The PDK used here is IHP SG13G2 with a modified .lib file: the timing, capacitance and power values were changed, while the .lef, .gds and wire RC files are unchanged. All results below are for the modified .lib, and differ from what the original PDK gives.

`config.mk`:
```
export PLATFORM = ihp-sg13g2
export DESIGN_NAME = vga_timing_gen_flat
export DESIGN_NICKNAME = d
export VERILOG_FILES = /design/src/rtl/vga_timing_gen_if.sv /design/src/rtl/vga_timing_gen.sv /design/src/flat_wrapper.sv
export SDC_FILE = /design/constraint.sdc
export NUM_CORES = 1
export LEC_CHECK = 0
export BUFFER_PORTS_ARGS = -buffer_cell sg13g2_buf_4
export CAP_MARGIN = 20
export CORE_MARGIN = 20
export CORE_UTILIZATION = 58
export CTS_CLUSTER_SIZE = 6
export DETAILED_ROUTE_END_ITERATION = 16
export LIB_FILES = /design/modified/sg13g2_stdcell_typ_1p20V_25C.lib
export PLACE_DENSITY = 0.86
export SLEW_MARGIN = 40
export SYNTH_ARGS = -nofsm -noshare
export SYNTH_HDL_FRONTEND = slang
export SYNTH_SLANG_ARGS = --single-unit
```
`constraint.sdc`:
```
create_clock -name clk -period 3.3 [get_ports clk]
set_input_delay 0.33 -clock clk [delete_from_list [all_inputs] [get_ports clk]]
set_output_delay 0.33 -clock clk [all_outputs]
set_load 0.05 [all_outputs]
```
`src/rtl/vga_timing_gen_if.sv`:
```
// ---------------------------------------------------------------------------
// vga_timing_gen_if
//
// Purpose: groups the signals exchanged between the VGA timing generator and
// the drawing pipeline: the generator publishes the current pixel coordinate
// and the drawing logic answers with a colour some enabled cycles later.
//
// Parameters:
//   X_W      width of the column coordinate
//   Y_W      width of the line coordinate
//   COLOR_W  bits per colour channel
//
// Signals:
//   pxl_x, pxl_y                  current coordinate (valid when pxl_active)
//   pxl_active                    coordinate lies inside the visible area
//   red_in, green_in, blue_in     colour returned by the drawing logic
//
// Modports:
//   master  timing generator side (drives coordinates, receives colour)
//   slave   drawing logic side (receives coordinates, drives colour)
// ---------------------------------------------------------------------------
interface vga_timing_gen_if #(
    parameter int X_W     = 10,
    parameter int Y_W     = 9,
    parameter int COLOR_W = 4
);
    logic [X_W-1:0]     pxl_x;
    logic [Y_W-1:0]     pxl_y;
    logic               pxl_active;
    logic [COLOR_W-1:0] red_in;
    logic [COLOR_W-1:0] green_in;
    logic [COLOR_W-1:0] blue_in;

    modport master (
        output pxl_x,
        output pxl_y,
        output pxl_active,
        input  red_in,
        input  green_in,
        input  blue_in
    );

    modport slave (
        input  pxl_x,
        input  pxl_y,
        input  pxl_active,
        output red_in,
        output green_in,
        output blue_in
    );
endinterface

```
`src/rtl/vga_timing_gen.sv`:
```
// ---------------------------------------------------------------------------
// vga_timing_gen
//
// Purpose: parametrised VGA raster timing generator and pixel output stage.
// Horizontal/vertical counters advance on the pixel-clock enable; the current
// coordinate is handed to the drawing logic, and sync/blank are delayed by the
// drawing latency so the returned colour lines up with them at the pins.
//
// Optional feature (macro VGA_FRAME_CNT_EN): adds a 16-bit frame counter
// output that increments on every frame_start pulse.
//
// Ports:
//   clk          system clock
//   resetN       synchronous active-low reset
//   pix_en       pixel-clock enable; nothing advances while it is low
//   draw         coordinate/colour exchange with the drawing logic (master)
//   hsync/vsync  registered sync outputs, polarity set by HS_POL/VS_POL
//   red/green/blue  registered colour, forced to zero outside visible area
//   line_start   one-clk pulse when the column counter wraps to 0
//   frame_start  one-clk pulse when both counters wrap to 0
//   frame_cnt    (VGA_FRAME_CNT_EN only) frames since reset, wraps at 16 bits
// ---------------------------------------------------------------------------
module vga_timing_gen #(
    parameter int H_ACTIVE = 640,
    parameter int H_FP     = 16,
    parameter int H_SYNC   = 96,
    parameter int H_BP     = 48,
    parameter int V_ACTIVE = 480,
    parameter int V_FP     = 10,
    parameter int V_SYNC   = 2,
    parameter int V_BP     = 33,
    parameter int HS_POL   = 0,
    parameter int VS_POL   = 0,
    parameter int COLOR_W  = 4,
    parameter int PIPE_DLY = 2
) (
    input  logic               clk,
    input  logic               resetN,
    input  logic               pix_en,
    vga_timing_gen_if.master   draw,
    output logic               hsync,
    output logic               vsync,
    output logic [COLOR_W-1:0] red,
    output logic [COLOR_W-1:0] green,
    output logic [COLOR_W-1:0] blue,
    output logic               line_start,
    output logic               frame_start
`ifdef VGA_FRAME_CNT_EN
    ,
    output logic [15:0]        frame_cnt
`endif
);

    localparam int H_TOTAL = H_ACTIVE + H_FP + H_SYNC + H_BP;
    localparam int V_TOTAL = V_ACTIVE + V_FP + V_SYNC + V_BP;
    localparam int H_W     = (H_TOTAL > 1) ? $clog2(H_TOTAL) : 1;
    localparam int V_W     = (V_TOTAL > 1) ? $clog2(V_TOTAL) : 1;
    localparam int X_W     = (H_ACTIVE > 1) ? $clog2(H_ACTIVE) : 1;
    localparam int Y_W     = (V_ACTIVE > 1) ? $clog2(V_ACTIVE) : 1;

    localparam logic [H_W-1:0] H_LAST = H_W'(H_TOTAL - 1);
    localparam logic [V_W-1:0] V_LAST = V_W'(V_TOTAL - 1);

    localparam int HS_START = H_ACTIVE + H_FP;
    localparam int HS_END   = H_ACTIVE + H_FP + H_SYNC;
    localparam int VS_START = V_ACTIVE + V_FP;
    localparam int VS_END   = V_ACTIVE + V_FP + V_SYNC;

    // Pin level that means "sync asserted"
    localparam logic HS_ON = (HS_POL != 0);
    localparam logic VS_ON = (VS_POL != 0);

    logic [H_W-1:0] h_cnt;
    logic [V_W-1:0] v_cnt;
    logic           h_last;
    logic           v_last;

    // Stage 0 flags; hs0/vs0 mean "asserted", independent of pin polarity
    logic active0;
    logic hs0;
    logic vs0;

    // The same flags after the drawing-latency delay line
    logic active_d;
    logic hs_d;
    logic vs_d;

    assign h_last = (h_cnt == H_LAST);
    assign v_last = (v_cnt == V_LAST);

    // Raster counters: column advances every enabled cycle, line advances
    // when the column wraps, and the frame wraps when both are at their end.
    always_ff @(posedge clk) begin
        if (!resetN) begin
            h_cnt <= '0;
            v_cnt <= '0;
        end else if (pix_en) begin
            if (h_last) begin
                h_cnt <= '0;
                v_cnt <= v_last ? '0 : v_cnt + V_W'(1);
            end else begin
                h_cnt <= h_cnt + H_W'(1);
            end
        end
    end

    // Stage 0 decode straight from the counters
    always_comb begin
        active0 = (int'(h_cnt) < H_ACTIVE) && (int'(v_cnt) < V_ACTIVE);
        hs0     = (int'(h_cnt) >= HS_START) && (int'(h_cnt) < HS_END);
        vs0     = (int'(v_cnt) >= VS_START) && (int'(v_cnt) < VS_END);
    end

    // Coordinates are forced to zero in blanking so the drawing logic never
    // sees an out-of-range column or line.
    assign draw.pxl_active = active0;
    assign draw.pxl_x      = active0 ? h_cnt[X_W-1:0] : '0;
    assign draw.pxl_y      = active0 ? v_cnt[Y_W-1:0] : '0;

    // Delay line matching the drawing latency; with zero latency the stage 0
    // flags feed the output register directly.
    generate
        if (PIPE_DLY == 0) begin : g_no_dly
            assign active_d = active0;
            assign hs_d     = hs0;
            assign vs_d     = vs0;
        end else begin : g_dly
            logic [PIPE_DLY-1:0] act_pipe;
            logic [PIPE_DLY-1:0] hs_pipe;
            logic [PIPE_DLY-1:0] vs_pipe;

            // Shift on pix_en only; reset clears to "blank, no sync"
            always_ff @(posedge clk) begin
                if (!resetN) begin
                    act_pipe <= '0;
                    hs_pipe  <= '0;
                    vs_pipe  <= '0;
                end else if (pix_en) begin
                    act_pipe[0] <= active0;
                    hs_pipe[0]  <= hs0;
                    vs_pipe[0]  <= vs0;
                    for (int i = 1; i < PIPE_DLY; i++) begin
                        act_pipe[i] <= act_pipe[i-1];
                        hs_pipe[i]  <= hs_pipe[i-1];
                        vs_pipe[i]  <= vs_pipe[i-1];
                    end
                end
            end

            assign active_d = act_pipe[PIPE_DLY-1];
            assign hs_d     = hs_pipe[PIPE_DLY-1];
            assign vs_d     = vs_pipe[PIPE_DLY-1];
        end
    endgenerate

    // Output register: applies sync polarity and blanks the colour outside
    // the delayed visible window regardless of what the drawing logic sends.
    always_ff @(posedge clk) begin
        if (!resetN) begin
            hsync <= ~HS_ON;
            vsync <= ~VS_ON;
            red   <= '0;
            green <= '0;
            blue  <= '0;
        end else if (pix_en) begin
            hsync <= hs_d ? HS_ON : ~HS_ON;
            vsync <= vs_d ? VS_ON : ~VS_ON;
            red   <= active_d ? draw.red_in   : '0;
            green <= active_d ? draw.green_in : '0;
            blue  <= active_d ? draw.blue_in  : '0;
        end
    end

    // Wrap pulses: high for the single clk following the wrapping edge, so
    // they line up with coordinate (0, y) / (0, 0), not with the pins.
    always_ff @(posedge clk) begin
        if (!resetN) begin
            line_start  <= 1'b0;
            frame_start <= 1'b0;
        end else begin
            line_start  <= pix_en && h_last;
            frame_start <= pix_en && h_last && v_last;
        end
    end

`ifdef VGA_FRAME_CNT_EN
    // Frame counter updates on the same edge that raises frame_start
    always_ff @(posedge clk) begin
        if (!resetN) begin
            frame_cnt <= '0;
        end else if (pix_en && h_last && v_last) begin
            frame_cnt <= frame_cnt + 16'd1;
        end
    end
`endif

endmodule
```
`src/flat_wrapper.sv`:
```
// flat-port wrapper written by rule: the top's interface ports become plain ports
module vga_timing_gen_flat 
#(
    parameter int H_ACTIVE = 640,
    parameter int H_FP     = 16,
    parameter int H_SYNC   = 96,
    parameter int H_BP     = 48,
    parameter int V_ACTIVE = 480,
    parameter int V_FP     = 10,
    parameter int V_SYNC   = 2,
    parameter int V_BP     = 33,
    parameter int HS_POL   = 0,
    parameter int VS_POL   = 0,
    parameter int COLOR_W  = 4,
    parameter int PIPE_DLY = 2
)
  (clk, resetN, pix_en, hsync, vsync, red, green, blue, line_start, frame_start, draw_pxl_x, draw_pxl_y, draw_pxl_active, draw_red_in, draw_green_in, draw_blue_in);
  vga_timing_gen_if #(.COLOR_W(COLOR_W)) draw_i ();
  input  logic clk;
  input  logic resetN;
  input  logic pix_en;
  output logic hsync;
  output logic vsync;
  output logic [COLOR_W-1:0] red;
  output logic [COLOR_W-1:0] green;
  output logic [COLOR_W-1:0] blue;
  output logic line_start;
  output logic frame_start;
  output wire logic [$bits(draw_i.pxl_x)-1:0] draw_pxl_x;
  output wire logic [$bits(draw_i.pxl_y)-1:0] draw_pxl_y;
  output wire logic [$bits(draw_i.pxl_active)-1:0] draw_pxl_active;
  input wire logic [$bits(draw_i.red_in)-1:0] draw_red_in;
  input wire logic [$bits(draw_i.green_in)-1:0] draw_green_in;
  input wire logic [$bits(draw_i.blue_in)-1:0] draw_blue_in;
  assign draw_pxl_x = draw_i.pxl_x;
  assign draw_pxl_y = draw_i.pxl_y;
  assign draw_pxl_active = draw_i.pxl_active;
  assign draw_i.red_in = draw_red_in;
  assign draw_i.green_in = draw_green_in;
  assign draw_i.blue_in = draw_blue_in;
  vga_timing_gen #(.H_ACTIVE(H_ACTIVE), .H_FP(H_FP), .H_SYNC(H_SYNC), .H_BP(H_BP), .V_ACTIVE(V_ACTIVE), .V_FP(V_FP), .V_SYNC(V_SYNC), .V_BP(V_BP), .HS_POL(HS_POL), .VS_POL(VS_POL), .COLOR_W(COLOR_W), .PIPE_DLY(PIPE_DLY)) u_core (.clk(clk), .resetN(resetN), .pix_en(pix_en), .draw(draw_i), .hsync(hsync), .vsync(vsync), .red(red), .green(green), .blue(blue), .line_start(line_start), .frame_start(frame_start));
endmodule
```
`ihp-sg13g2_excerpts/config.mk`:
```
# From ihp-sg13g2/config.mk (excerpt)
# The design's config.mk overrides what is set with ?=.
export DONT_USE_CELLS += \
sg13g2_lgcp_1 \
sg13g2_sighold \
sg13g2_slgcp_1 \
sg13g2_dfrbp_2
export MIN_ROUTING_LAYER    ?= Metal2
export MAX_ROUTING_LAYER    ?= Metal5
```
`ihp-sg13g2_excerpts/tech.lef`:
```
# From ihp-sg13g2/lef/sg13g2_tech.lef (excerpt)
LAYER Metal1
  TYPE ROUTING ;
  DIRECTION HORIZONTAL ;
  PITCH 0.42 ;
  WIDTH 0.16 ;
END Metal1
LAYER Metal2
  TYPE ROUTING ;
  DIRECTION VERTICAL ;
  PITCH 0.48 ;
  WIDTH 0.20 ;
END Metal2
LAYER Metal3
  TYPE ROUTING ;
  DIRECTION HORIZONTAL ;
  PITCH 0.42 ;
  WIDTH 0.20 ;
END Metal3
LAYER Metal4
  TYPE ROUTING ;
  DIRECTION VERTICAL ;
  PITCH 0.48 ;
  WIDTH 0.20 ;
END Metal4
LAYER Metal5
  TYPE ROUTING ;
  DIRECTION HORIZONTAL ;
  PITCH 0.42 ;
  WIDTH 0.20 ;
END Metal5
# From ihp-sg13g2/lef/sg13g2_stdcell.lef (excerpt)
SITE CoreSite
  CLASS CORE ;
  SIZE 0.48 BY 3.78 ;
END CoreSite
```
`ihp-sg13g2_excerpts/setRC.tcl`:
```
# From ihp-sg13g2/setRC.tcl (excerpt)
# kohm/um and pF/um, for estimates until the routed wires are extracted.
set_layer_rc -layer Metal2 -resistance 2.53519E-03 -capacitance 1.69121E-04
set_layer_rc -layer Metal3 -resistance 1.54329E-03 -capacitance 1.82832E-04
set_layer_rc -layer Metal4 -resistance 6.31424E-04 -capacitance 1.66454E-04
set_layer_rc -layer Metal5 -resistance 6.84051E-04 -capacitance 8.57431E-05
set_wire_rc -signal -resistance 2.07259E-03 -capacitance 1.73072E-04
set_wire_rc -clock -resistance 2.48603E-03 -capacitance 1.44812E-04
```
`ihp-sg13g2_excerpts/modified/cells.lib`:
```
/* modified .lib (not the original values) */
/* Excerpt of the modified library that the flow read. Cells: for some kinds of gate, the type with
   the most instances after synthesis of the first run. Some cells of the worst setup path after
   layout of the first run are included. Some of that path's arcs have their delay table, with only
   the index points near the path's slews and loads. Of an arc's conditions, only those that set its
   delay on the path are kept. The other tables are samples, cut to their first index points.
   Everything else is left out. */
/* /design/modified/sg13g2_stdcell_typ_1p20V_25C.lib (modified) */
library (sg13g2_stdcell_typ_1p20V_25C) {
  delay_model : table_lookup;
  capacitive_load_unit (1,pf);
  leakage_power_unit : "1pW";
  time_unit : "1ns";
  voltage_unit : "1V";
  input_threshold_pct_fall : 50;
  input_threshold_pct_rise : 50;
  nom_voltage : 1.2;
  output_threshold_pct_fall : 50;
  output_threshold_pct_rise : 50;
  slew_lower_threshold_pct_fall : 20;
  slew_lower_threshold_pct_rise : 20;
  slew_upper_threshold_pct_fall : 80;
  slew_upper_threshold_pct_rise : 80;
  power_lut_template (POWER_7x7ds1) {
    variable_1 : input_transition_time;
    variable_2 : total_output_net_capacitance;
  }
  lu_table_template (TIMING_DELAY_7x7ds1) {
    variable_1 : input_net_transition;
    variable_2 : total_output_net_capacitance;
  }
  power_lut_template (passive_POWER_7x1ds1) {
    variable_1 : input_transition_time;
  }
  cell (sg13g2_a221oi_1) {
    area : 14.5152;
    pin (Y) {
      direction : "output";
      function : "!((A1*A2)+(B1*B2)+C1)";
      timing () {
        related_pin : "A2";
        timing_sense : negative_unate;
        timing_type : combinational;
        when : "(A1 * B1 * !B2 * !C1)";
        cell_rise (TIMING_DELAY_7x7ds1) {
          index_1 ("0.0186, 0.0966");
          index_2 ("0.0234, 0.039");
          values ( \
            "0.302365, 0.432734", \
            "0.332313, 0.462878" \
          );
        }
      }
    }
    pin (A1) {
      direction : "input";
      capacitance : 0.00278856;
    }
    pin (A2) {
      direction : "input";
      capacitance : 0.00282232;
    }
    pin (B1) {
      direction : "input";
      capacitance : 0.00274906;
    }
    pin (B2) {
      direction : "input";
      capacitance : 0.00283935;
    }
    pin (C1) {
      direction : "input";
      capacitance : 0.00268455;
    }
  }
  cell (sg13g2_a22oi_1) {
    area : 10.8486;
    cell_leakage_power : 90.2623;
    pin (Y) {
      direction : "output";
      function : "!((A1*A2)+(B1*B2))";
    }
    pin (A1) {
      direction : "input";
      capacitance : 0.00291739;
    }
    pin (A2) {
      direction : "input";
      capacitance : 0.00290995;
    }
    pin (B1) {
      direction : "input";
      capacitance : 0.0028556;
    }
    pin (B2) {
      direction : "input";
      capacitance : 0.00283447;
    }
  }
  cell (sg13g2_and2_1) {
    area : 9.072;
    cell_leakage_power : 77.0616;
    pin (X) {
      direction : "output";
      function : "(A*B)";
      timing () {
        related_pin : "B";
        timing_sense : positive_unate;
        timing_type : combinational;
        cell_rise (TIMING_DELAY_7x7ds1) {
          index_1 ("0.0186, 0.0966");
          index_2 ("0.001, 0.0234");
          values ( \
            "0.0970842, 0.191399", \
            "0.139441, 0.234837" \
          );
        }
      }
      internal_power () {
        related_pin : "B";
        rise_power (POWER_7x7ds1) {
          index_1 ("0.0186, 0.0966");
          index_2 ("0.001, 0.0234, 0.039");
          values ( \
            "0.0114426, 0.012032, 0.0120354", \
            "0.0110816, 0.0116092, 0.0117503" \
          );
        }
      }
    }
    pin (A) {
      direction : "input";
      capacitance : 0.00193235;
    }
    pin (B) {
      direction : "input";
      capacitance : 0.00192745;
    }
  }
  cell (sg13g2_and3_1) {
    area : 12.7008;
    pin (X) {
      direction : "output";
      function : "(A*B*C)";
      timing () {
        related_pin : "B";
        timing_sense : positive_unate;
        timing_type : combinational;
        cell_fall (TIMING_DELAY_7x7ds1) {
          index_1 ("0.0186, 0.0966");
          index_2 ("0.001, 0.0234");
          values ( \
            "0.089951, 0.168921", \
            "0.140422, 0.220828" \
          );
        }
      }
    }
    pin (A) {
      direction : "input";
      capacitance : 0.00192715;
    }
    pin (B) {
      direction : "input";
      capacitance : 0.00191095;
    }
    pin (C) {
      direction : "input";
      capacitance : 0.00191708;
    }
  }
  cell (sg13g2_buf_1) {
    area : 7.2576;
    cell_leakage_power : 90.4599;
    pin (X) {
      direction : "output";
      function : "A";
      timing () {
        related_pin : "A";
        timing_sense : positive_unate;
        timing_type : combinational;
        cell_rise (TIMING_DELAY_7x7ds1) {
          index_1 ("0.174, 0.3294, 0.6408");
          index_2 ("0.0234, 0.039");
          values ( \
            "0.134915, 0.169331", \
            "0.160136, 0.194487", \
            "0.196716, 0.230772" \
          );
        }
      }
    }
    pin (A) {
      direction : "input";
      capacitance : 0.00201442;
    }
  }
  cell (sg13g2_buf_4) {
    area : 14.5152;
    pin (X) {
      direction : "output";
      function : "A";
      timing () {
        related_pin : "A";
        timing_sense : positive_unate;
        timing_type : combinational;
        cell_rise (TIMING_DELAY_7x7ds1) {
          index_1 ("0.0186, 0.0966");
          index_2 ("0.001, 0.0936, 0.156");
          values ( \
            "0.0559815, 0.115713, 0.15049", \
            "0.088924, 0.14959, 0.184186" \
          );
        }
      }
    }
    pin (A) {
      direction : "input";
      capacitance : 0.00329491;
    }
  }
  cell (sg13g2_dfrbpq_1) {
    area : 48.9888;
    cell_leakage_power : 454.359;
    pin (Q) {
      direction : "output";
      function : "IQ";
      timing () {
        related_pin : "CLK";
        timing_sense : non_unate;
        timing_type : rising_edge;
        cell_fall (TIMING_DELAY_7x7ds1) {
          index_1 ("0.0186, 0.0966");
          index_2 ("0.001, 0.0234, 0.039");
          values ( \
            "0.128057, 0.173568, 0.202297", \
            "0.159272, 0.204888, 0.23373" \
          );
        }
      }
    }
    pin (CLK) {
      direction : "input";
      capacitance : 0.00252041;
      internal_power () {
        rise_power (passive_POWER_7x1ds1) {
          index_1 ("0.0186, 0.0966");
          values ( \
            "0.0110468, 0.0106605" \
          );
        }
      }
    }
    pin (D) {
      direction : "input";
      capacitance : 0.00129185;
    }
    pin (RESET_B) {
      direction : "input";
      capacitance : 0.00462886;
    }
    ff (IQ,IQN) {
      clear : "RESET_B'";
      clocked_on : "CLK";
      next_state : "D";
    }
  }
  cell (sg13g2_inv_1) {
    area : 5.4432;
    cell_leakage_power : 57.9629;
    pin (Y) {
      direction : "output";
      function : "!(A)";
      timing () {
        related_pin : "A";
        timing_sense : negative_unate;
        timing_type : combinational;
        cell_rise (TIMING_DELAY_7x7ds1) {
          index_1 ("0.0186, 0.0966");
          index_2 ("0.001, 0.0234, 0.039");
          values ( \
            "0.024472, 0.101027, 0.152483", \
            "0.0474017, 0.151581, 0.205087" \
          );
        }
      }
    }
    pin (A) {
      direction : "input";
      capacitance : 0.00246601;
    }
  }
  cell (sg13g2_nand2_1) {
    area : 7.2576;
    cell_leakage_power : 72.3086;
    pin (Y) {
      direction : "output";
      function : "!(A*B)";
      timing () {
        related_pin : "A";
        timing_sense : negative_unate;
        timing_type : combinational;
        cell_rise (TIMING_DELAY_7x7ds1) {
          index_1 ("0.0186, 0.0966, 0.174");
          index_2 ("0.001, 0.0234");
          values ( \
            "0.0283975, 0.108575", \
            "0.054632, 0.161891", \
            "0.0677241, 0.204135" \
          );
        }
      }
    }
    pin (A) {
      direction : "input";
      capacitance : 0.00277049;
    }
    pin (B) {
      direction : "input";
      capacitance : 0.002859;
    }
  }
  cell (sg13g2_nor2_1) {
    area : 7.2576;
    cell_leakage_power : 97.0205;
    pin (Y) {
      direction : "output";
      function : "!(A+B)";
      timing () {
        related_pin : "A";
        timing_sense : negative_unate;
        timing_type : combinational;
        cell_rise (TIMING_DELAY_7x7ds1) {
          index_1 ("0.0186, 0.0966");
          index_2 ("0.001, 0.0234");
          values ( \
            "0.0478206, 0.197125", \
            "0.0747961, 0.232606" \
          );
        }
      }
      internal_power () {
        related_pin : "B";
        rise_power (POWER_7x7ds1) {
          index_1 ("0.0186, 0.0966, 0.174");
          index_2 ("0.001, 0.0234");
          values ( \
            "0.00356407, 0.00423069", \
            "0.00343097, 0.00382655", \
            "0.00367683, 0.00379126" \
          );
        }
      }
    }
    pin (A) {
      direction : "input";
      capacitance : 0.0026758;
    }
    pin (B) {
      direction : "input";
      capacitance : 0.00256877;
    }
  }
  cell (sg13g2_o21ai_1) {
    area : 9.072;
    cell_leakage_power : 149.435;
    pin (Y) {
      direction : "output";
      function : "!((A1+A2)*B1)";
      timing () {
        related_pin : "A1";
        timing_sense : negative_unate;
        timing_type : combinational;
        cell_rise (TIMING_DELAY_7x7ds1) {
          index_1 ("0.0186, 0.0966");
          index_2 ("0.001, 0.0234");
          values ( \
            "0.0621626, 0.207973", \
            "0.0886739, 0.23811" \
          );
        }
      }
    }
    pin (A1) {
      direction : "input";
      capacitance : 0.00300068;
    }
    pin (A2) {
      direction : "input";
      capacitance : 0.00297313;
    }
    pin (B1) {
      direction : "input";
      capacitance : 0.00285657;
    }
  }
  cell (sg13g2_or2_1) {
    area : 9.072;
    cell_leakage_power : 83.8734;
    pin (X) {
      direction : "output";
      function : "(A+B)";
      timing () {
        related_pin : "A";
        timing_sense : positive_unate;
        timing_type : combinational;
        cell_rise (TIMING_DELAY_7x7ds1) {
          index_1 ("0.0186, 0.0966");
          index_2 ("0.001, 0.0234, 0.039");
          values ( \
            "0.0484754, 0.105213, 0.142566", \
            "0.0804361, 0.137624, 0.175022" \
          );
        }
      }
    }
    pin (A) {
      direction : "input";
      capacitance : 0.00232062;
    }
    pin (B) {
      direction : "input";
      capacitance : 0.00215929;
    }
  }
  cell (sg13g2_tiehi) {
    area : 7.2576;
    cell_leakage_power : 41.8076;
    pin (L_HI) {
      direction : "output";
      function : "1";
    }
  }
  cell (sg13g2_xor2_1) {
    area : 14.5152;
    cell_leakage_power : 110.89;
    pin (X) {
      direction : "output";
      function : "(A^B)";
      timing () {
        related_pin : "A";
        timing_sense : non_unate;
        timing_type : combinational;
        cell_rise (TIMING_DELAY_7x7ds1) {
          index_1 ("0.0186, 0.0966");
          index_2 ("0.001, 0.0234, 0.039");
          values ( \
            "0.0769313, 0.249774, 0.368153", \
            "0.114415, 0.293135, 0.411899" \
          );
        }
      }
    }
    pin (A) {
      direction : "input";
      capacitance : 0.00563036;
    }
    pin (B) {
      direction : "input";
      capacitance : 0.0050329;
    }
  }
}
```
The following results are with the modified .lib, not the original.
# [The excerpt's cells in the synthesized netlist of the first run]
[synth_cells_by_type] cell_type="dfrbpq_1" count=42 area_um2=2057.5
[synth_cells_by_type] cell_type="nor2_1" count=28 area_um2=203.2
[synth_cells_by_type] cell_type="and2_1" count=26 area_um2=235.9
[synth_cells_by_type] cell_type="nand2_1" count=23 area_um2=166.9
[synth_cells_by_type] cell_type="a22oi_1" count=14 area_um2=151.9
[synth_cells_by_type] cell_type="buf_1" count=12 area_um2=87.1
[synth_cells_by_type] cell_type="xor2_1" count=8 area_um2=116.1
[synth_cells_by_type] cell_type="o21ai_1" count=7 area_um2=63.5
[synth_cells_by_type] cell_type="and3_1" count=4 area_um2=50.8
[synth_cells_by_type] cell_type="inv_1" count=4 area_um2=21.8
[synth_cells_by_type] cell_type="a221oi_1" count=1 area_um2=14.5
[synth_cells_by_type] cell_type="or2_1" count=1 area_um2=9.1
[synth_cells_by_type] cell_type="tiehi" count=1 area_um2=7.3
[synth_cells_by_type] cell_type="other types (13)" count=51 area_um2=573.4
[synth_cells_by_type] cell_type="all cells" count=222 area_um2=3758.9

# [Worst setup path after layout of the first run, arc by arc]
# With extracted wires. A load is pins plus wire; the timer also models wire resistance, so a delay can differ from the table's value at that load.
[layout_path_start] path_type="reg-to-output" launch_clk_at_ns=0.1671
[layout_arcs] cell_type="dfrbpq_1" pins="CLK to Q" edge_in_out="rise to fall" wire_delay_in_ns=0.0000 input_slew_ns=0.0333 load_pF=0.0225 arc_delay_ns=0.1775 out_arrival_ns=0.3446
[layout_arcs] cell_type="and3_1" pins="B to X" edge_in_out="fall to fall" wire_delay_in_ns=0.0001 input_slew_ns=0.0634 load_pF=0.0116 arc_delay_ns=0.1567 out_arrival_ns=0.5015
[layout_arcs] cell_type="a221oi_1" pins="A2 to Y" edge_in_out="fall to rise" wire_delay_in_ns=0.0001 input_slew_ns=0.0645 load_pF=0.0293 arc_delay_ns=0.3695 out_arrival_ns=0.8711
[layout_arcs] cell_type="buf_1" pins="A to X" edge_in_out="rise to rise" wire_delay_in_ns=0.0003 input_slew_ns=0.3959 load_pF=0.0263 arc_delay_ns=0.1740 out_arrival_ns=1.0454
[layout_arcs] cell_type="and2_1" pins="B to X" edge_in_out="rise to rise" wire_delay_in_ns=0.0006 input_slew_ns=0.0914 load_pF=0.0068 arc_delay_ns=0.1615 out_arrival_ns=1.2074
[layout_arcs] cell_type="buf_4" pins="A to X" edge_in_out="rise to rise" wire_delay_in_ns=0.0001 input_slew_ns=0.0569 load_pF=0.0531 arc_delay_ns=0.1053 out_arrival_ns=1.3127
[layout_capture] arrival_ns=1.3139 required_ns=2.9700 setup_slack_ns=1.6561

The following results are with the modified .lib, not the original.
==> impl_metrics.toml, run 1 <==
[cts]
ctsHoldBuffers = 0
clkLatencyLatePin_ns = 0.17
cts_setup_buffers = 0
cts.path.max_buffers = 2
cts.clk_slew.worst_paths_ns = 0.03
tritoncts = "done"
cts-root-buf = "buf_4"
cts.htree.levels = 3
cts_resized = 0
cts_num_sinks = 42
cts_made_buffers = 9

[synth]
ys_warn_count = 1
syn_inst = 222
post-synth-top-count-cell = "dfrbpq_1"
synthFlopType = "dfrbpq_1"
ys_seq_area_frac = 0.547
syn_area_mm2 = 0.00376
avgSynthCellArea_um2 = 16.9
netlist.top_cell.by_area = "dfrbpq_1"
netlist.area_leader.share = 0.547
ys_seq_elements = 42
synth.distinct_cells = 26
synth.area.top_cells = "dfrbpq_1, and2_1, nor2_1"
ys_top_cells_by_count = "dfrbpq_1, nor2_1, and2_1, nand2_1, a22oi_1"

[placed_design]
gp_congestion = 0.522
dp_hpwl_um = 5230
place_inst = 314
port_buffers = 50

[route]
num_vias = 1690
metal3_length_um = 2580
route.metal4.wl_um = 189
drt_iter0_markers = 55
avgRoutedWirePerCell_um = 20.1
viasPerCell = 5.14
wirelength_um = 6610
wl_metal2_um = 3840
drc = 0
drt_pass1_iterations = 4
ant_nets = 0

[power]
pwr-share-clk = 0.235
seqPwrFrac = 0.716
irDropWorstVdd_mv = 2.71
powerDensity_mw_per_mm2 = 197
p_int_uw = 839
switching_share = 0.135
combPwrFrac = 0.048
cellLeakagePower_uw = 0.0823
power_switching_uw = 131

[setup_path]
r2r_cells = 6
critical_path_arrival_ns = 1.31
cp-end-kind = "output pin"
worst-setup-path-type = "flip-flop to output pin"
r2r-end = "u_core.v_cnt[3]$_SDFFE_PN0P_"
worstReg2RegStart = "u_core.h_cnt[1]$_SDFFE_PN0P_"
startpoint_type = "flip-flop"
worst-path-max-fanout = 8
rrSetupSlack_ns = 1.82
required_ns = 2.97

[sta]
finalHoldViolCount = 0
fin_setup_tns_ns = 0
min_period_ns = 1.64
fin_crit_sh = 0.498
slew_headroom = 0.842
tightest_slew_ns = 0.396
slew_viol_final = 0
skew_ns = 0.00316
whs_ns = 0.273
rsz0062_at_grt = "no"
finalSetupViolations = 0
drv_fanout = 0
max_freq_ghz = 0.608

[hold_path]
holdPathEnd = "u_core.g_dly.hs_pipe[0]$_SDFFE_PN0P_"
min_path_type = "flip-flop to flip-flop"
hold_depth = 2
min_from = "u_core.g_dly.hs_pipe[0]$_SDFFE_PN0P_"

[floorplanning]
start_util = 0.620
die-width_um = 121
core_mm2 = 0.00606
nWellTaps = 0
die_h_um = 121
fp.dieArea_mm2 = 0.0145
io_pins = 51
rows = 20

[global_routing]
grt_overflow = 0
grt_pass1_vias = 1652
grt_pass1_wl_um = 10500
track_usage = 0.0659
grt_max_degree = 9
antenna_found_initial = 0

[status]
status = "finished clean"

[cells_and_area]
antennaDiodeCount = 0
final_cells = 329
nets = 340
nFillCells = 244
layout-drive-gt1-share = 0.182
areaGrowthSynthToFinish_pct = 30.8

[flow_run]
cap_violations = 0
==> kinds of logic after synthesis <==
family | synth area share
xor+xnor | 0.0541
flops | 0.547
buf+inv | 0.0439
compound gates | 0.0853
other cells | 0.00193
simple gates | 0.267
==> area by class of cell <==
type	count	area (um^2)	area share
Multi-Input combinational cell	160	1530	0.311
Sequential cell	42	2060	0.418
Tie cell	42	305	0.0620
Timing Repair Buffer	66	842	0.171
Clock inverter	6	32.7	0.00664
Inverter	4	21.8	0.00443
Clock buffer	9	131	0.0266
==> layer usage <==
layer	global-route usage	vias up	share of wire
Metal2	0.186	697	0.58
Metal3	0.0899	40	0.39
Metal1	-	949	-
Metal4	0	4	0.029
Metal5	0	-	0.00061
==> through the flow <==
step                      cell area [um^2]  setup WS, ns  power (uW)  utilization
after floorplan                       4060          1.91         727            -
after global placement                4760          1.70         747        0.785
after detailed placement              4760          1.64         747        0.785
after CTS                             4920          1.64         975        0.812
after global routing                  4920          1.54        1000        0.812
final                                 4920          1.66         969        0.812
==> how the worst max path moves through the flow <==
stage / to / slack [ns] / start
6_report: draw_pxl_y[3] / 1.66 / u_core.v_cnt[6]$_SDFFE_PN0P_
5_1_grt: draw_pxl_y[4] / 1.54 / u_core.v_cnt[6]$_SDFFE_PN0P_
4_1_cts: draw_pxl_y[3] / 1.64 / u_core.v_cnt[5]$_SDFFE_PN0P_
3_5_place_dp: u_core.v_cnt[3]$_SDFFE_PN0P_ / 1.64 / pix_en
3_3_place_gp: u_core.v_cnt[3]$_SDFFE_PN0P_ / 1.70 / pix_en
2_1_floorplan: draw_pxl_x[0] / 1.91 / u_core.v_cnt[5]$_SDFFE_PN0P_
==> sequential cells by signal, indices dropped and copies added, names as in the netlist <==
register               count
u_core.blue                4
u_core.red                 4
u_core.frame_start         1
u_core.g_dly.vs_pipe       2
u_core.h_cnt              10
u_core.vsync               1
u_core.line_start          1
u_core.g_dly.hs_pipe       2
u_core.g_dly.act_pipe      2
u_core.v_cnt              10
u_core.hsync               1
u_core.green               4
==> worst max-delay path: stages, from the launching register on <==
cell and delay (ns):
dfrbpq_1 0.18, and3_1 0.16, a221oi_1 0.37, buf_1 0.17, and2_1 0.16, buf_4 0.11
==> placed cells by master, fill, tap and decap left out, types with 5 or more instances in the layout <==
| master | Yosys | routed |
|---|---|---|
| buf_1 | 12 | 16 |
| nand4_1 | 7 | 7 |
| tiehi | 1 | 42 |
| buf_4 | 0 | 59 |
| xor2_1 | 8 | 8 |
| a22oi_1 | 14 | 14 |
| nand2_1 | 23 | 23 |
| and2_1 | 26 | 26 |
| a21oi_1 | 10 | 10 |
| nand3_1 | 6 | 6 |
| xnor2_1 | 6 | 6 |
| nor3_1 | 5 | 5 |
| dfrbpq_1 | 42 | 42 |
| nor2_1 | 28 | 28 |
| inv_1 | 4 | 10 |
| o21ai_1 | 7 | 7 |
==> power by group through the flow <==
stage	Combinational, uW	Clock [uW]	Sequential, uW
after floorplan	23.4	0	703
after global placement	45.5	0	701
after detailed placement	46.1	0	701
after CTS	46.2	235	694
after global routing	51.0	255	694
final	46.7	228	695
No activity file was read; power rests on OpenSTA's default activity.
==> run 2: changes to the inputs <==
--- a/config.mk
+++ b/config.mk
@@ -5,14 +5,15 @@
 export SDC_FILE = /design/constraint.sdc
 export NUM_CORES = 1
 export LEC_CHECK = 0
+export ABC_AREA = 1
 export BUFFER_PORTS_ARGS = -buffer_cell sg13g2_buf_4
 export CAP_MARGIN = 20
 export CORE_MARGIN = 20
-export CORE_UTILIZATION = 58
+export CORE_UTILIZATION = 54
 export CTS_CLUSTER_SIZE = 6
 export DETAILED_ROUTE_END_ITERATION = 16
 export LIB_FILES = /design/modified/sg13g2_stdcell_typ_1p20V_25C.lib
-export PLACE_DENSITY = 0.86
+export PLACE_DENSITY = 0.81
 export SLEW_MARGIN = 40
 export SYNTH_ARGS = -nofsm -noshare
 export SYNTH_HDL_FRONTEND = slang
==> constraint.sdc (replaced) <==
create_clock -name clk -period 1.6 [get_ports clk]
set_input_delay 0.16 -clock clk [delete_from_list [all_inputs] [get_ports clk]]
set_output_delay 0.16 -clock clk [all_outputs]
set_load 0.05 [all_outputs]
The following results are with the modified .lib, not the original.
==> impl_metrics.toml, run 2 <==
[status]
status = "finished clean"

[sta]
fin_crit_sh = 0.834
min_period_ns = 1.34
slew_headroom = 0.885
slew_viol_final = 0
drv_fanout = 0
finalSetupViolations = 0
max_freq_ghz = 0.749
fin_ws_ns = 0.265
skew_ns = 0.00510
rsz0062_at_grt = "no"
fin_setup_tns_ns = 0
finalHoldViolCount = 0
tightest_slew_ns = 0.289

[cts]
cts-root-buf = "buf_4"
cts_made_buffers = 9
tritoncts = "done"
cts.path.max_buffers = 2
cts_num_sinks = 42
clkLatencyLatePin_ns = 0.17
cts.clk_slew.worst_paths_ns = 0.03
cts_setup_buffers = 0
cts.htree.levels = 3

[synth]
syn_inst = 244
synthFlopType = "dfrbpq_1"
netlist.area_leader.share = 0.557
netlist.top_cell.by_area = "dfrbpq_1"
synth-simple-area-share = 0.235
synthMuxAreaShare = 0
ys_warn_count = 1
ys_seq_area_frac = 0.557
synth_xor_area_frac = 0.00393
synth.distinct_cells = 22
synth_comb_area_leader = "simple AND/OR/NAND/NOR gates"
syn_area_mm2 = 0.00369
post-synth-top-count-cell = "nor2_1"
synth.area.top_cells = "dfrbpq_1, nor2_1, a21oi_1"
avgSynthCellArea_um2 = 15.1
ys_seq_elements = 42
ys_top_cells_by_count = "nor2_1, dfrbpq_1, inv_1, a21oi_1, o21ai_1"
synth-compound-area-share = 0.136

[global_routing]
antenna_found_initial = 0
grt_max_degree = 9
grt_pass1_wl_um = 11300
grt_overflow = 0
track_usage = 0.0661
grt_pass1_vias = 1890

[setup_path]
cp-end-kind = "output pin"
worst-path-max-fanout = 7
cpMaxStageDelayCell = "dfrbpq_1"
critPathTopFamily = "simple AND/OR/NAND/NOR gates"
critical_path_arrival_ns = 1.18
cpMostUsedCell = "nor2_1"
timing.critical_path.buf_inv = 3
worst-setup-path-type = "flip-flop to output pin"
startpoint_type = "flip-flop"
cp_cell_sequence = "nand3_1 -> nor2_2 -> nor2_1 -> inv_1 -> buf_1 -> nor2_1 -> buf_4"
critPathLaunch = "u_core.v_cnt[6]$_SDFFE_PN0P_"
max_stage_delay_ns = 0.19
worstReg2RegStart = "u_core.h_cnt[1]$_SDFFE_PN0P_"
required_ns = 1.44

[cells_and_area]
top_regs = "u_core.h_cnt: 10 flops, u_core.v_cnt: 10 flops"
antennaDiodeCount = 0
final_common_cell = "buf_4"
areaGrowthSynthToFinish_pct = 33.0
final_cells = 354
nets = 365
layout-drive-gt1-share = 0.186
most-common-layout-cells = "buf_4, nor2_1, dfrbpq_1, tiehi, inv_1"

[floorplanning]
nWellTaps = 0
die_h_um = 123
fp.dieArea_mm2 = 0.0151
die-width_um = 123
start_util = 0.567
core_mm2 = 0.00652
io_pins = 51
rows = 21

[power]
power_switching_uw = 296
combPwrFrac = 0.060
report.power.total_uw = 2050
p_int_uw = 1750
seqPwrFrac = 0.707
pwr-share-clk = 0.234
cellLeakagePower_uw = 0.101
irDropWorstVdd_mv = 3.40
powerDensity_mw_per_mm2 = 417
switching_share = 0.145

[placed_design]
dp_slack_ns = 0.324
place_inst = 339
gp_congestion = 0.526
dp_hpwl_um = 5670
port_buffers = 50

[route]
drc = 0
viasPerCell = 5.21
wirelength_um = 6910
avgRoutedWirePerCell_um = 19.5
drt_iter0_markers = 102
drt_pass1_iterations = 4
num_vias = 1844
ant_nets = 0

[hold_path]
min_from = "draw_blue_in[1]"
min_path_type = "primary input to flip-flop"

[flow_run]
cap_violations = 0
## run 2: tightest hold or removal path, cell delays in order
cell	delay [ns]
buf_4	0.04
a22oi_1	0.06
nor2_1	0.04
## run 2: area by class of cell
cell class              instances  area [um^2]
flip-flops and latches         42         2060
clock buffers                   9          131
clock inverters                 6         32.7
multi-input cells             160         1390
inverters                      31          169
repair buffers                 64          827
fillers                       306         1600
tie cells                      42          305
## run 2: path summary, 6_finish.rpt
path         cells after the start  slack (ns)                           end
max                              7        0.26                 draw_pxl_y[5]
min                              3        0.17   u_core.blue[1]$_SDFFE_PN0P_
max reg2reg                      6        0.32  u_core.h_cnt[9]$_SDFFE_PN0P_
min reg2reg                      1        0.23     u_core.hsync$_SDFFE_PN1P_
## run 2: cell families after synthesis
group | count (synthesis)
flops | 42
buf+inv | 41
xor+xnor | 1
simple gates | 106
other cells | 1
compound gates | 53
## run 2: repair_timing
action                                 in CTS  in global routing
hold buffers                                0                  0
endpoints found under the hold margin       0                  0
setup endpoints to repair                   0                  7
resized for setup                           0                  1
## run 2: stage by stage
stage / util / area, um^2 / hold WS (ns)
final: 0.754 / 4910 / 0.167
after global routing: 0.754 / 4910 / 0.157
after CTS: 0.753 / 4910 / 0.158
after detailed placement: 0.728 / 4740 / 0.220
after global placement: 0.728 / 4740 / 0.214
after floorplan: - / 3990 / 0.208
## run 2: power groups by stage
| stage | Sequential, uW | Clock [uW] | Combinational [uW] |
|---|---|---|---|
| floorplan | 1470 | 0 | 51.6 |
| global placement | 1460 | 0 | 120 |
| detailed placement | 1460 | 0 | 122 |
| CTS | 1450 | 491 | 122 |
| global route | 1450 | 535 | 133 |
| finish | 1450 | 478 | 122 |
## run 2: layer usage
metal   vias to the layer above  track usage  wire [um]
Metal5                        -            0          0
Metal2                      811        0.173       3780
Metal4                        0            0        200
Metal3                       30        0.101       2930
Metal1                     1003            -          -
==> run 3: changes to the inputs <==
==> constraint.sdc (replaced) <==
create_clock -name clk -period 1.4 [get_ports clk]
set_input_delay 0.14 -clock clk [delete_from_list [all_inputs] [get_ports clk]]
set_output_delay 0.14 -clock clk [all_outputs]
set_load 0.05 [all_outputs]
The following results are with the modified .lib, not the original.
==> impl_metrics.toml, run 3 (same netlist as run 2, synthesis figures left out) <==
[status]
status = "finished clean"

[sta]
skew_ns = 0.00352
finalSetupViolations = 0
slew_viol_final = 0
rsz0062_at_grt = "no"
drv_fanout = 0
finalHoldViolCount = 0
min_period_ns = 1.26
fin_setup_tns_ns = 0
max_freq_ghz = 0.794
fin_crit_sh = 0.899
tightest_slew_ns = 0.216
whs_ns = 0.128
slew_headroom = 0.914

[cells_and_area]
antennaDiodeCount = 0
final-seq-area_mm2 = 0.00206
design_area_mm2 = 0.00491
final_cells = 353
nFillCells = 340
layout-drive-gt1-share = 0.195
nets = 364
final_common_cell = "buf_4"
areaGrowthSynthToFinish_pct = 33.0
top_regs = "u_core.h_cnt: 10 flops, u_core.v_cnt: 10 flops"
utilization = 0.754
multi_input_area_mm2 = 0.00139
most-common-layout-cells = "buf_4, nor2_1, dfrbpq_1, tiehi, inv_1"

[floorplanning]
core_mm2 = 0.00652
start_util = 0.567
die-width_um = 123
io_pins = 51
nWellTaps = 0
die_h_um = 123
rows = 21
fp.dieArea_mm2 = 0.0151

[global_routing]
grt_pass1_wl_um = 11500
grt_max_degree = 9
antenna_found_initial = 0
grt_overflow = 0
grt_pass1_vias = 1883
track_usage = 0.0674

[cts]
cts_setup_buffers = 0
cts_made_buffers = 9
clkLatencyLatePin_ns = 0.16
tritoncts = "done"
cts_num_sinks = 42
cts-root-buf = "buf_4"
cts.clk_slew.worst_paths_ns = 0.03
cts.htree.levels = 3
cts.path.max_buffers = 2

[hold_path]
min_path_type = "primary input to flip-flop"

[route]
ant_nets = 0
wirelength_um = 7220
viasPerCell = 5.25
route.metal4.wl_um = 238
num_vias = 1854
drt_pass1_iterations = 4
metal3_length_um = 3090
wl_metal2_um = 3860
avgRoutedWirePerCell_um = 20.4
drt_iter0_markers = 96
drc = 0

[power]
cellLeakagePower_uw = 0.0968
irDropWorstVdd_mv = 4.83
pwr-share-clk = 0.234
p_int_uw = 2000
powerDensity_mw_per_mm2 = 477
seqPwrFrac = 0.706
power_switching_uw = 341
switching_share = 0.146
combPwrFrac = 0.059

[setup_path]
cp-end-kind = "output pin"
required_ns = 1.26
critical_path_arrival_ns = 1.12
worst-setup-path-type = "flip-flop to output pin"
worst-path-max-fanout = 8
startpoint_type = "flip-flop"

[placed_design]
dp_hpwl_um = 5940
gp_congestion = 0.527
place_inst = 338
port_buffers = 50
dpl-instance-area_mm2 = 0.00474

[flow_run]
cap_violations = 0
## run 3: changes by cell type in the layout (fill, tap and decap cells not counted)
cell and change:
inv_2 +1, buf_2 +1, nor2_1 -1, buf_1 -2, nor2_2 +1, inv_1 -1
## run 3: area by class of cell
type | count | share of cell area
Clock buffer | 9 | 0.0266
Clock inverter | 6 | 0.00665
Inverter | 31 | 0.0347
Multi-Input combinational cell | 160 | 0.284
Sequential cell | 42 | 0.419
Tie cell | 42 | 0.0621
Timing Repair Buffer | 63 | 0.167
## run 3: worst paths after layout
path / start / endpoint / slack, ns / cells after the start
max: u_core.v_cnt[6]$_SDFFE_PN0P_ / draw_pxl_y[3] / 0.14 / 7
min: pix_en / u_core.g_dly.act_pipe[0]$_SDFFE_PN0P_ / 0.13 / 2
max reg2reg: u_core.h_cnt[1]$_SDFFE_PN0P_ / u_core.v_cnt[3]$_SDFFE_PN0P_ / 0.21 / 8
min reg2reg: u_core.g_dly.vs_pipe[1]$_SDFFE_PN0P_ / u_core.vsync$_SDFFE_PN1P_ / 0.22 / 1
## run 3: metal layers
metal,up-vias,share of wire,global-route usage
Metal5,-,0.0039,0
Metal3,35,0.43,0.103
Metal2,815,0.53,0.173
Metal4,2,0.033,0.00216
Metal1,1002,-,-
## run 3: power by group through the flow
stage	registers [uW]	clock network [uW]	logic, uW
after global routing	1650	608	151
final	1650	548	139
after global placement	1670	0	136
after floorplan	1680	0	59.0
after CTS	1650	563	138
after detailed placement	1670	0	138
## run 3: worst max-delay path, stage by stage, from the launching register on
cell	delay [ns]
dfrbpq_1	0.19
nand3_1	0.16
nor2_2	0.14
nor2_2	0.09
inv_2	0.10
buf_2	0.12
nor2_1	0.06
buf_4	0.09
## run 3: repair_timing
item	CTS	global route
endpoints found under the hold margin	0	0
resized for setup	1	1
hold buffers	0	0
endpoints found under the setup margin	8	13
## run 3: stage by stage
stage,power (uW),setup WS [ns]
floorplan,1740,0.115
global placement,1800,0.163
detailed placement,1810,0.146
CTS,2350,0.0426
global route,2410,0.0136
finish,2340,0.141
